### src/rtl/train_timer.sv
// Millisecond countdown timer: loads a 19-bit ms duration, counts it down with a
// TICKS_PER_MS prescaler and pulses expired for one cycle. Optional macro: TIMER_PAUSE_EN (adds hold).
module train_timer #(
    parameter int TICKS_PER_MS = 50000
) (
    input  logic        clk,
    input  logic        rst_n,
    input  logic [18:0] t,
    input  logic        start,
`ifdef TIMER_PAUSE_EN
    input  logic        hold,
`endif
    output logic        busy,
    output logic        expired,
    output logic [18:0] remaining
);

    localparam int PW = (TICKS_PER_MS > 1) ? $clog2(TICKS_PER_MS) : 1;
    localparam logic [PW-1:0] PRE_MAX = PW'(TICKS_PER_MS - 1);

    typedef enum logic [1:0] {
        IDLE = 2'b00,
        RUN  = 2'b01,
        DONE = 2'b10
    } state_t;

    state_t         r_state;
    logic [PW-1:0]  r_pre;
    logic [18:0]    r_remaining;
    logic           w_wrap;
    logic           w_hold;

    assign w_wrap = (r_pre == PRE_MAX);
`ifdef TIMER_PAUSE_EN
    assign w_hold = hold;
`else
    assign w_hold = 1'b0;
`endif

    // Countdown state machine: start overrides everything, RUN advances the prescaler.
    always_ff @(posedge clk or negedge rst_n) begin
        if (!rst_n) begin
            r_state     <= IDLE;
            r_pre       <= '0;
            r_remaining <= 19'd0;
        end else if (start) begin
            r_pre <= '0;
            if (t != 19'd0) begin
                r_remaining <= t;
                r_state     <= RUN;
            end else begin
                r_remaining <= 19'd0;
                r_state     <= DONE;
            end
        end else begin
            case (r_state)
                IDLE: begin
                    r_state <= IDLE;
                end
                RUN: begin
                    if (w_hold) begin
                        r_state <= RUN;
                    end else if (w_wrap) begin
                        r_pre       <= '0;
                        r_remaining <= r_remaining - 19'd1;
                        if (r_remaining == 19'd1) begin
                            r_state <= DONE;
                        end else begin
                            r_state <= RUN;
                        end
                    end else begin
                        r_pre <= r_pre + PW'(1);
                    end
                end
                DONE: begin
                    r_state <= IDLE;
                end
                default: begin
                    // An illegal encoding recovers to a clean idle timer.
                    r_state     <= IDLE;
                    r_pre       <= '0;
                    r_remaining <= 19'd0;
                end
            endcase
        end
    end

    assign busy      = (r_state == RUN);
    assign expired   = (r_state == DONE);
    assign remaining = r_remaining;

endmodule
### config.mk
export PLATFORM = ihp-sg13g2
export DESIGN_NAME = train_timer
export DESIGN_NICKNAME = d
export VERILOG_FILES = /design/src/rtl/train_timer.sv
export SDC_FILE = /design/constraint.sdc
export NUM_CORES = 1
export LEC_CHECK = 0
export BUFFER_PORTS_ARGS = -buffer_cell sg13g2_buf_4
export CAP_MARGIN = 20
export CORE_MARGIN = 25
export CORE_UTILIZATION = 55
export CTS_BUF_LIST = sg13g2_buf_2 sg13g2_buf_4 sg13g2_buf_8
export CTS_CLUSTER_SIZE = 8
export DETAILED_ROUTE_END_ITERATION = 12
export HOLD_SLACK_MARGIN = 0.1
export PLACE_DENSITY = 0.85
export SLEW_MARGIN = 30
export SYNTH_ARGS = -nofsm -noshare
export SYNTH_HDL_FRONTEND = slang
export SYNTH_SLANG_ARGS = --single-unit
### constraint.sdc
create_clock -name clk -period 1.5 [get_ports clk]
set_clock_uncertainty 0.05 [all_clocks]
set_input_delay 0.15 -clock clk [delete_from_list [all_inputs] [get_ports clk]]
set_output_delay 0.15 -clock clk [all_outputs]
set_load 0.05 [all_outputs]
======== Yosys cells after proc, flatten, opt, wreduce, memory -nomap -nowiden ========
Cells that the tools add are included.
word-level totals
  RAM bits ................................ 0
  memories ................................ 0
  ROM bits ................................ 0
  flip-flop bits (word level) ............. 37
  bits in latches ......................... 0
  output and inout bits ................... 21
  logic and storage cells ................. 27
operators by class
  add/subtract/negate cells ............... 2
  multiply operators ...................... 0
  equal/unequal tests ..................... 6
  muxes and demuxes ....................... 12
  order comparisons ....................... 0
  shift operators ......................... 0
  divide/modulo/power cells ............... 0
  bitwise logic cells ..................... 0
  reductions and logical operators ........ 4
operator list
  cell                   number
  $mux 19                3
  $pmux 19 s2            1
  $mux 16                2
  $pmux 16 s2            1
  $eq 19x1->1 const B    1
  $reduce_bool 19->1     1
  $sub 19x1->19 const B  1
  $add 16x1->16 const B  1
  $eq 16x16->1 const B   1
  $mux 2                 5
  $ne 3x2->1 const B     1
  $eq 2x1->1 const B     1
  $eq 2x2->1 const B     1
  $logic_not 2->1        1
  $ne 2x1->1 const B     1
  $reduce_and 2->1       1
  $reduce_or 2->1        1

======== Longest topological paths before layout ========
Gate-level depths: netlist (run 1).
  word-level depth ........................ 5
  mapped depth ............................ 7

======== Worst setup path after synthesis (run 1) ========
No wires, ideal clock.
  kind .................................... flip-flop to flip-flop
  from .................................... reg r_state[0]
  to ...................................... reg r_remaining[11], in the netlist remaining[11]
  cell stages (with the launch flop) ...... 7
  arrival time ............................ 1.326 ns
  data required time ...................... 1.320 ns
  clock period less this slack ............ 1.505 ns
  setup slack ............................. -0.005 ns
  cell sequence ........................... dfrbpq_1 > nor2b_1 > nand2b_1 > buf_1 > nor3_1 > a22oi_1 > o21ai_1
RTL lines
  item                                         line  source
  from (decl)                                  27    state_t r_state;
  from (signal assigned)                       43    r_state <= IDLE;
  from (signal assigned)                       50    r_state <= RUN;
  from (signal assigned)                       53    r_state <= DONE;
  $eq 2x1->1 *                                 --
  named net busy                               13    output logic busy,
  $pmux 19 s2 or $ne 3x2->1 (tied branches)    --
  $mux 19 or $reduce_and 2->1 (tied branches)  --
  to (signal assigned)                         49    r_remaining <= t;
  to (signal assigned)                         65    r_remaining <= r_remaining - 19'd1;
  to (decl)                                    29    logic [18:0] r_remaining;
Mark *: on every way through the listed nets, which the timed path passes. The rest lies on a longest branch.
A chain may end at the register's enable or synchronous reset.

======== Final worst setup path (run 1) ========
  from .................................... reg r_pre[4]
  to ...................................... reg r_remaining[16], in the netlist remaining[16]
between the ends
  word-level cells in the longest chain between the ends .. 3
RTL lines
  item                               line  source
  from (decl)                        28    logic [PW-1:0] r_pre;
  from (signal assigned)             72    r_pre <= r_pre + PW'(1);
  $eq 16x16->1                       33    assign w_wrap = (r_pre == PRE_MAX);
  $ne 3x2->1 (no source line)        --
  $reduce_and 2->1 (no source line)  --
No other way between the ends.

==> results of run 1 <==
[registers in the layout (all words and copies together) (netlist names)]
signal	cells
r_state	2
remaining	19
r_pre	16
[logic make-up after synthesis]
| logic type | after synthesis |
|---|---|
| AOI/OAI and AO/OA | 64 |
| xor gates and xnor gates | 10 |
| buffers and inverters | 16 |
| DFF | 37 |
| and+or+nand+nor | 128 |
[per-layer routing]
metal | global-route usage | part of all wire
Metal3 | 0.1061 | 0.44
Metal5 | 0 | 0
Metal4 | 0 | 0.029
Metal2 | 0.1732 | 0.53
[metrics by stage]
| step | cells | hold WS (ns) |
|---|---|---|
| CTS | 340 | 0.1041 |
| detailed placement | 322 | 0.2570 |
| global placement | 322 | 0.2483 |
| floorplan | 255 | 0.1970 |
| global route | 342 | 0.1094 |
| finish | 342 | 0.1121 |
[what timing repair did]
| item | 4_1_cts | 5_1_grt |
|---|---|---|
| hold buffers | 6 | 0 |
| gates resized for setup | 0 | 5 |
| setup buffers | 0 | 2 |
| hold endpoints to repair | 8 | 0 |
| setup endpoints to repair | 0 | 10 |
[synthesized netlist by cell type]
library cell  instances  area, sq um
a21o_1                4        50.80
a21oi_1              12        108.9
a221oi_1              4        58.06
a22oi_1               8        86.79
and2_1               13        117.9
buf_1                 6        43.55
buf_2                 2        18.14
buf_4                 1        14.52
dfrbpq_1             37         1813
inv_1                 7        38.10
nand2_1              22        159.7
nand2b_1              5        45.36
nand3_1              21        190.5
nand4_1               6        65.32
nor2_1               17        123.4
nor2_2                1        10.89
nor2b_1               4        36.29
nor3_1               11        99.79
nor4_1               13        141.5
nor4_2                2        43.55
o21ai_1              36        326.6
or2_1                 4        36.29
or3_1                 4        50.80
or4_1                 5        72.58
xnor2_1               2        29.03
xor2_1                8        116.1
[worst paths after layout]
path | slack, ns | cells past startpoint | end | startpoint
setup reg to reg | 0.12 | 6 | remaining[16] | r_pre[4]
min in group asynchronous | 0.44 | 2 | remaining[11] | rst_n
max in group asynchronous | 0.51 | 4 | r_pre[0] | rst_n
hold / removal | 0.11 | 3 | remaining[8] | t[8]
hold reg to reg | 0.27 | 2 | r_pre[3] | r_pre[3]
setup / recovery | 0.12 | 6 | remaining[16] | r_pre[4]
[cell usage in the layout, fill, tap and decap left out, drive strengths merged]
cell / count
a21o: 4
a221oi: 4
buf: 87
nor4: 15
xor2: 8
nor2: 18
nand2: 22
nor3: 11
nor2b: 4
xnor2: 2
nand3: 21
nand4: 6
nand2b: 5
inv: 10
o21ai: 36
or4: 5
and2: 13
a22oi: 8
a21oi: 12
dfrbpq: 37
or3: 4
or2: 4
dlygate4sd3: 6
[report_power, final]
| group | switching, uW | internal (uW) |
|---|---|---|
| logic | 270 | 170 |
| clock network | 223 | 226 |
| registers | 48.0 | 1410 |
[worst max-delay path, delay by kind of cell (launching register included)]
family / cells / cell delay (ns)
flip-flops: 1 / 0.22
AO/OA/AOI/OAI: 2 / 0.27
buffers and inverters: 2 / 0.30
AND/OR/NAND/NOR: 2 / 0.41
[final cells by class]
| cell class | count | area [sq um] | share of cell area |
|---|---|---|---|
| Multi-Input combinational cell | 202 | 2007 | 0.4022 |
| Timing Repair Buffer | 84 | 985.2 | 0.1975 |
| Clock inverter | 3 | 16.33 | 0.003273 |
| Clock buffer | 9 | 130.6 | 0.02618 |
| Sequential cell | 37 | 1813 | 0.3633 |
| Inverter | 7 | 38.10 | 0.007636 |
==> impl_metrics.env, run 1 <==
export IMPL_cts_made_buffers=9
export IMPL_rows=21
export IMPL_synth_cell_types=26
export IMPL_tns_ns=0
export IMPL_drt_wirelength_per_cell_microns=25.87
export IMPL_synthesis_nets=277
export IMPL_path_cells="or4_1, nor4_2, buf_2, a21oi_1, buf_1, a221oi_1"
export IMPL_grt_total_usage=0.06790
export IMPL_coreArea_sq_um=6630
export IMPL_clockRootBuffer="buf_4"
export IMPL_antenna_cells=0
export IMPL_fillers=303
export IMPL_die_h_microns=134.2
export IMPL_syn_inst=255
export IMPL_crit_slowest_cell="or4_1"
export IMPL_criticalPathCategory="flop to flop"
export IMPL_synth_simple_area_share=0.3064
export IMPL_drt_iter0_drc=209
export IMPL_clock_latency_ns=0.22
export IMPL_initial_core_util=0.5878
export IMPL_wirelength_metal2_mm=4.714
export IMPL_h_tree_depth=3
export IMPL_status="completed"
export IMPL_rsz0062_at_grt="no"
export IMPL_grt_start_max_net_pins=9
export IMPL_synth_avg_cell_area_sq_um=15.28
export IMPL_pre_cts_ws_ns=0.06858
export IMPL_crit_path_max_fanout=7
export IMPL_post_route_cell_area_sq_um=4990
export IMPL_clock_sinks=37
export IMPL_place_hpwl_mm=6.979
export IMPL_finalWorstSetupSlack_ns=0.1211
export IMPL_antenna_found_initial=0
export IMPL_cp_arrival_ns=1.41
export IMPL_first_global_vias=2174
export IMPL_final_antenna_net_count=0
export IMPL_placed_cell_area_sq_um=4687
export IMPL_cts_tree="built"
export IMPL_fmax_ghz=0.7252
export IMPL_die_area_sq_um=18000
export IMPL_tap_cells=0
export IMPL_slew_violations=0
export IMPL_hold_class="input pin to flop"
export IMPL_overflow=0
export IMPL_die_w_microns=134.2
export IMPL_gp_congestion=0.5031
export IMPL_synth_compound_area_share=0.1619
export IMPL_fin_util=0.7526
export IMPL_slowest_delay_ns=0.23
export IMPL_syn_cell_area_sq_um=3897
export IMPL_crit_path_end_kind="flop"
export IMPL_synth_comb_area_leader="simple AND/OR/NAND/NOR gates"
export IMPL_maxCapViolCount=0
export IMPL_relSlewSlack=0.8592
export IMPL_nets=363
export IMPL_vias=2196
export IMPL_metal3WireLength_mm=3.875
export IMPL_io_buffers=42
export IMPL_clk_pin_slew_ns=0.05
export IMPL_routed_via_density=6.421
export IMPL_grt_pass1_wl_mm=13.75
export IMPL_drive_above_1_share=0.1871
export IMPL_cellLeakagePower_uw=0.1332
export IMPL_wl_mm=8.848
export IMPL_total_power_uw=2346
export IMPL_synth_mux_area_frac=0
export IMPL_peakVddDrop_v=0.005829
export IMPL_drc=0
export IMPL_yosys_warnings=1
export IMPL_drv_fanout=0
export IMPL_io_pins=43
export IMPL_cp_start_kind="flop"
export IMPL_finalSetupViolCount=0
export IMPL_finalHoldViolations=0
export IMPL_period_minus_slack_ns=1.379
export IMPL_clock_path_buffers=2
export IMPL_ys_seq_area_frac=0.4651
export IMPL_max_slew_worst_pin_slew_ns=0.3529
export IMPL_cp_required_ns=1.53
export IMPL_dr_pass1_iters=4
export IMPL_power_density_nw_per_um2=470.3
export IMPL_timing_final_crit_share=0.9193
export IMPL_synth_xor_area_share=0.03725
export IMPL_wl_metal4_microns=258
export IMPL_syn2layout_area_growth_pct=28.03
export IMPL_synth_seq_cells=37
Power figures use the tool's default switching activity.
==> run 2: changes to the inputs <==
--- a/config.mk
+++ b/config.mk
@@ -8,12 +8,12 @@
 export BUFFER_PORTS_ARGS = -buffer_cell sg13g2_buf_4
 export CAP_MARGIN = 20
 export CORE_MARGIN = 25
-export CORE_UTILIZATION = 55
+export CORE_UTILIZATION = 25
 export CTS_BUF_LIST = sg13g2_buf_2 sg13g2_buf_4 sg13g2_buf_8
 export CTS_CLUSTER_SIZE = 8
 export DETAILED_ROUTE_END_ITERATION = 12
 export HOLD_SLACK_MARGIN = 0.1
-export PLACE_DENSITY = 0.85
+export PLACE_DENSITY = 0.48
 export SLEW_MARGIN = 30
 export SYNTH_ARGS = -nofsm -noshare
 export SYNTH_HDL_FRONTEND = slang
==> constraint.sdc (replaced) <==
create_clock -name clk -period 1.25 [get_ports clk]
set_clock_uncertainty 0.05 [all_clocks]
set_input_delay 0.125 -clock clk [delete_from_list [all_inputs] [get_ports clk]]
set_output_delay 0.125 -clock clk [all_outputs]
set_load 0.05 [all_outputs]
==> run 2 against run 1 <==
Compared with the run above:
- the flow now finishes with violations (negative setup slack)
- highest routed layer unchanged
- global-route usage down 2.1 points
- combinational power is 42% higher
- sequential share of layout area decreased by 4.6 points
- first-iteration DRC count shrank 55%
- via count is 10% higher
- design area grew 15%
- setup slack worse by 0.14 ns
- clock power increased by 41%
- non-clock buffer count rose by 70
- largest cell class unchanged
- sequential power increased by 18%
- largest power group unchanged
- critical path depth grew 1
- flip-flop and latch count did not move
==> impl_metrics.env, run 2 (synthesis gave the netlist of run 1 again) <==
export IMPL_placed_cell_area_sq_um=5086
export IMPL_clock_latency_ns=0.23
export IMPL_hp_start="t[14]"
export IMPL_rr_worst_depth=7
export IMPL_initial_core_util=0.2592
export IMPL_die_w_microns=174.9
export IMPL_maxCapViolCount=0
export IMPL_crit_path_max_fanout=8
export IMPL_slew_violations=0
export IMPL_cts_made_buffers=9
export IMPL_largest_register_ffs=19
export IMPL_rows=32
export IMPL_clockRootBuffer="buf_4"
export IMPL_criticalPathCategory="flop to flop"
export IMPL_post_route_cell_area_sq_um=5744
export IMPL_wirelength_metal2_mm=5.497
export IMPL_drt_wirelength_per_cell_microns=25.43
export IMPL_die_h_microns=174.9
export IMPL_grt_total_usage=0.04705
export IMPL_clock_path_buffers=2
export IMPL_antenna_found_initial=0
export IMPL_place_hpwl_mm=8.369
export IMPL_finalWorstSetupSlack_ns=-0.02187
export IMPL_violations="negative setup slack"
export IMPL_crit_top_cell="nor4_2"
export IMPL_antenna_cells=0
export IMPL_finalSetupViolCount=8
export IMPL_min_to="remaining[14]"
export IMPL_drc=0
export IMPL_h_tree_depth=3
export IMPL_relSlewSlack=0.8894
export IMPL_rr_endpoint="remaining[14]"
export IMPL_rsz0062_at_grt="yes"
export IMPL_die_area_sq_um=30570
export IMPL_metal3WireLength_mm=4.827
export IMPL_max_slew_worst_pin_slew_ns=0.2773
export IMPL_dr_pass1_iters=4
export IMPL_io_buffers=42
export IMPL_wl_mm=10.58
export IMPL_drv_fanout=0
export IMPL_power_density_nw_per_um2=521.2
export IMPL_io_pins=43
export IMPL_timing_hold_ws_ns=0.1206
export IMPL_timing_final_crit_share=1.017
export IMPL_coreArea_sq_um=15040
export IMPL_grt_pass1_wl_mm=16.40
export IMPL_min_path_cells=3
export IMPL_tap_cells=0
export IMPL_r2r_start="r_pre[13]"
export IMPL_overflow=0
export IMPL_cts_tree="built"
export IMPL_clock_sinks=37
export IMPL_fmax_ghz=0.7862
export IMPL_slowest_delay_ns=0.21
export IMPL_gp_congestion=0.5163
export IMPL_final_common_cell="buf_1"
export IMPL_crit_slowest_cell="or4_1"
export IMPL_cp_arrival_ns=1.33
export IMPL_cp_start_kind="flop"
export IMPL_clk_pin_slew_ns=0.04
export IMPL_grt_start_max_net_pins=9
export IMPL_status="finished, violations left"
export IMPL_first_global_vias=2472
export IMPL_reg2reg_slack_ns=-0.02
export IMPL_wl_metal4_microns=255
export IMPL_syn2layout_area_growth_pct=47.39
export IMPL_vias=2420
export IMPL_drive_above_1_share=0.2308
export IMPL_peakVddDrop_v=0.006870
export IMPL_hold_class="input pin to flop"
export IMPL_finalHoldViolations=0
export IMPL_path_cells="or4_1, nor4_2, nand4_1, buf_4, buf_8, nor4_2, nor4_1"
export IMPL_nets=433
export IMPL_cellLeakagePower_uw=0.6132
export IMPL_drt_iter0_drc=94
export IMPL_routed_via_density=5.817
export IMPL_final_cell_mix="buf_1, buf_4, o21ai_1"
export IMPL_cp_required_ns=1.31
export IMPL_crit_path_end_kind="flop"
export IMPL_period_minus_slack_ns=1.272
export IMPL_final_antenna_net_count=0
==> run 2: power by group <==
part	total, uW	switching (uW)	internal, uW
sequential	1730	41.7	1690
clock	635	302	332
combinational	625	367	257
==> run 2: critical path: cells and delay by family, from the launching register on <==
family	cells	cell delay (ns)
AND/OR/NAND/NOR	5	0.71
buffers and inverters	2	0.22
flip-flops	1	0.19
==> run 2: timing repair <==
action / 4_1_cts / 5_1_grt
pin swaps: 1 / 17
gates resized for setup: 3 / 17
setup buffers: 5 / 16
setup endpoints to repair: 14 / 32
hold buffers: 14 / 0
hold endpoints to repair: 15 / 0
==> run 2: cell type report <==
cell class / instances / area [sq um]
fillers: 976 / 9293
multi-input cells: 202 / 2058
flip-flops and latches: 37 / 1823
repair buffers: 154 / 1642
clock buffers: 13 / 166.9
inverters: 7 / 38.10
clock inverters: 3 / 16.33
==> run 2: per-stage QoR <==
stage / total power [uW] / util / setup WS [ns] / std cells / setup TNS (ns)
2_1_floorplan: 2054 / - / -0.05738 / 255 / -0.4654
3_3_place_gp: 2337 / 0.3382 / -0.01264 / 366 / -0.01264
3_5_place_dp: 2339 / 0.3382 / -0.006862 / 366 / -0.01898
4_1_cts: 3006 / 0.3688 / -0.01323 / 401 / -0.04682
5_1_grt: 3125 / 0.3820 / -0.1051 / 416 / -1.409
6_report: 2994 / 0.3820 / -0.02187 / 416 / -0.07072
==> run 2: worst max path at each step <==
stage	cells past startpoint	endpoint	slack, ns	from
5_1_grt	7	remaining[4]	-0.11	r_pre[13]
3_3_place_gp	7	remaining[4]	-0.01	r_pre[13]
2_1_floorplan	6	remaining[8]	-0.06	r_pre[13]
3_5_place_dp	7	remaining[14]	-0.007	r_pre[13]
6_report	7	remaining[14]	-0.02	r_pre[13]
4_1_cts	7	remaining[14]	-0.01	r_pre[13]
==> run 2: per-layer routing <==
| metal | part of all wire | up-vias | track usage |
|---|---|---|---|
| Metal4 | 0.024 | 0 | 0 |
| Metal3 | 0.46 | 56 | 0.07784 |
| Metal2 | 0.52 | 1079 | 0.1142 |
| Metal1 | - | 1285 | - |
| Metal5 | 0 | - | 0 |
==> run 3: changes to the inputs <==
--- a/config.mk
+++ b/config.mk
@@ -8,12 +8,12 @@
 export BUFFER_PORTS_ARGS = -buffer_cell sg13g2_buf_4
 export CAP_MARGIN = 20
 export CORE_MARGIN = 25
-export CORE_UTILIZATION = 25
+export CORE_UTILIZATION = 52
 export CTS_BUF_LIST = sg13g2_buf_2 sg13g2_buf_4 sg13g2_buf_8
 export CTS_CLUSTER_SIZE = 8
 export DETAILED_ROUTE_END_ITERATION = 12
 export HOLD_SLACK_MARGIN = 0.1
-export PLACE_DENSITY = 0.48
+export PLACE_DENSITY = 0.84
 export SLEW_MARGIN = 30
 export SYNTH_ARGS = -nofsm -noshare
 export SYNTH_HDL_FRONTEND = slang
==> run 3 against run 2 <==
Compared with the run above:
- the flow still finishes with violations (negative setup slack)
- routed wire length down 6.6%
- clock power down 5.4%
- first-iteration DRC count rose to 3.0 times the previous value
- combinational power down 5.1%
- critical path depth up 1
- fmax down 5.3%
- final cell count down 4.3%
- power down 1.8%
- setup slack worse by 0.072 ns
- critical path type unchanged
- critical endpoint is now remaining[17]
- highest routed layer is now Metal5
==> impl_metrics.env, run 3 (synthesis gave the netlist of run 1 again) <==
export IMPL_cp_required_ns=1.30
export IMPL_violations="negative setup slack"
export IMPL_power_internal_uw=2251
export IMPL_dr_pass1_iters=4
export IMPL_cp_start_kind="flop"
export IMPL_min_to="r_state[1]"
export IMPL_vias=2500
export IMPL_wirelength_metal2_mm=5.048
export IMPL_criticalPathCategory="flop to flop"
export IMPL_drv_fanout=0
export IMPL_wl_metal4_microns=807
export IMPL_slew_violations=0
export IMPL_pwr_share_clk=0.204
export IMPL_grt_pass1_wl_mm=15.16
export IMPL_rows=22
export IMPL_tap_cells=0
export IMPL_swShare=0.2345
export IMPL_power_frac_comb=0.202
export IMPL_grt_start_max_net_pins=9
export IMPL_p_sw_uw=689.7
export IMPL_gp_congestion=0.5194
export IMPL_die_area_sq_um=18650
export IMPL_h_tree_depth=3
export IMPL_largest_register_ffs=19
export IMPL_finalHoldViolations=0
export IMPL_maxCapViolCount=0
export IMPL_antenna_found_initial=0
export IMPL_clock_path_buffers=2
export IMPL_clock_latency_ns=0.23
export IMPL_final_cell_mix="buf_1, buf_4, o21ai_1"
export IMPL_sequentialPowerShare=0.594
export IMPL_routed_via_density=6.281
export IMPL_tns_ns=-0.5660
export IMPL_drive_above_1_share=0.2236
export IMPL_power_density_nw_per_um2=524.9
export IMPL_period_minus_slack_ns=1.343
export IMPL_die_h_microns=136.6
export IMPL_grt_total_usage=0.07262
export IMPL_rr_worst_depth=8
export IMPL_clk_pin_slew_ns=0.04
export IMPL_first_global_vias=2418
export IMPL_io_buffers=42
export IMPL_clock_sinks=37
export IMPL_crit_path_end_kind="flop"
export IMPL_cts_tree="built"
export IMPL_finalWorstSetupSlack_ns=-0.09338
export IMPL_fillers=266
export IMPL_cp_arrival_ns=1.39
export IMPL_wl_mm=9.883
export IMPL_finalSetupViolCount=19
export IMPL_final_antenna_net_count=0
export IMPL_coreArea_sq_um=7145
export IMPL_drt_wirelength_per_cell_microns=24.83
export IMPL_crit_path_max_fanout=6
export IMPL_timing_final_crit_share=1.075
export IMPL_status="finished, violations left"
export IMPL_die_w_microns=136.6
export IMPL_hp_start="t[16]"
export IMPL_metal3WireLength_mm=4.019
export IMPL_antenna_cells=0
export IMPL_place_hpwl_mm=7.375
export IMPL_initial_core_util=0.5455
export IMPL_r2r_start="r_pre[13]"
export IMPL_min_path_cells=4
export IMPL_cellLeakagePower_uw=0.1452
export IMPL_max_slew_worst_pin_slew_ns=0.3133
export IMPL_rr_endpoint="remaining[17]"
export IMPL_cts_made_buffers=9
export IMPL_overflow=0
export IMPL_nets=416
export IMPL_relSlewSlack=0.8751
export IMPL_io_pins=43
export IMPL_drc=0
export IMPL_clockRootBuffer="buf_4"
export IMPL_drt_iter0_drc=280
export IMPL_syn2layout_area_growth_pct=43.76
export IMPL_peakVddDrop_v=0.007060
export IMPL_rsz0062_at_grt="yes"
export IMPL_hold_class="input pin to flop"
export IMPL_reg2reg_slack_ns=-0.09
export IMPL_final_common_cell="buf_1"
export IMPL_pre_cts_ws_ns=-0.06873
export IMPL_fmax_ghz=0.7444
[run 3: cell types whose count changed in the layout (fill, tap and decap cells not counted), moves of 2 or more]
| cell | before | now |
|---|---|---|
| dfrbpq_1 | 31 | 33 |
| buf_2 | 17 | 14 |
| buf_1 | 78 | 63 |
| dfrbpq_2 | 6 | 4 |
[run 3: routing by layer]
| metal | GRT usage | vias up | share of wire |
|---|---|---|---|
| Metal2 | 0.1910 | 1102 | 0.51 |
| Metal4 | 0.002775 | 2 | 0.082 |
| Metal1 | - | 1247 | - |
| Metal5 | 0 | - | 0.00081 |
| Metal3 | 0.1069 | 149 | 0.41 |
[run 3: power groups by stage]
stage	clock network (uW)	registers [uW]	logic [uW]
4_1_cts	602	1750	572
5_1_grt	654	1750	631
3_3_place_gp	0	1760	529
3_5_place_dp	0	1760	540
6_report	601	1750	593
2_1_floorplan	0	1890	167
[run 3: worst max path at each step]
| stage | from | endpoint | cells past startpoint |
|---|---|---|---|
| 2_1_floorplan | r_pre[13] | remaining[8] | 6 |
| 3_3_place_gp | r_pre[13] | remaining[4] | 6 |
| 3_5_place_dp | r_pre[13] | remaining[4] | 6 |
| 4_1_cts | r_pre[13] | remaining[10] | 7 |
| 5_1_grt | r_pre[13] | remaining[17] | 8 |
| 6_report | r_pre[13] | remaining[17] | 8 |
[run 3: what timing repair did]
item / CTS / global route
pin swaps: 5 / 7
endpoints found under the hold margin: 17 / 0
resized for setup: 0 / 15
hold buffers: 15 / 0
endpoints found under the setup margin: 9 / 35
setup buffers: 2 / 9
[run 3: final cells by class]
cell class                      count  area [sq um]  area share
Inverter                            7         38.10    0.006801
Clock buffer                       12         157.9     0.02817
Sequential cell                    37          1820      0.3248
Timing Repair Buffer              137          1517      0.2707
Clock inverter                      3         16.33    0.002915
Multi-Input combinational cell    202          2054      0.3666
[run 3: critical path: stages, from the launching register on]
cell	delay, ns
dfrbpq_2	0.19
or4_1	0.21
nor4_2	0.16
buf_2	0.16
buf_1	0.10
buf_8	0.08
a21o_1	0.13
o21ai_1	0.08
o21ai_1	0.05
[run 3: stage by stage]
step / power [uW] / util / cells / hold WS (ns) / instance area (sq um)
after detailed placement: 2304 / 0.6998 / 357 / 0.2650 / 5000
after floorplan: 2054 / - / 255 / 0.1720 / 3932
after global routing: 3040 / 0.7842 / 398 / 0.1020 / 5603
after CTS: 2919 / 0.7616 / 389 / 0.1069 / 5441
final: 2941 / 0.7842 / 398 / 0.1144 / 5603
after global placement: 2290 / 0.6998 / 357 / 0.2579 / 5000
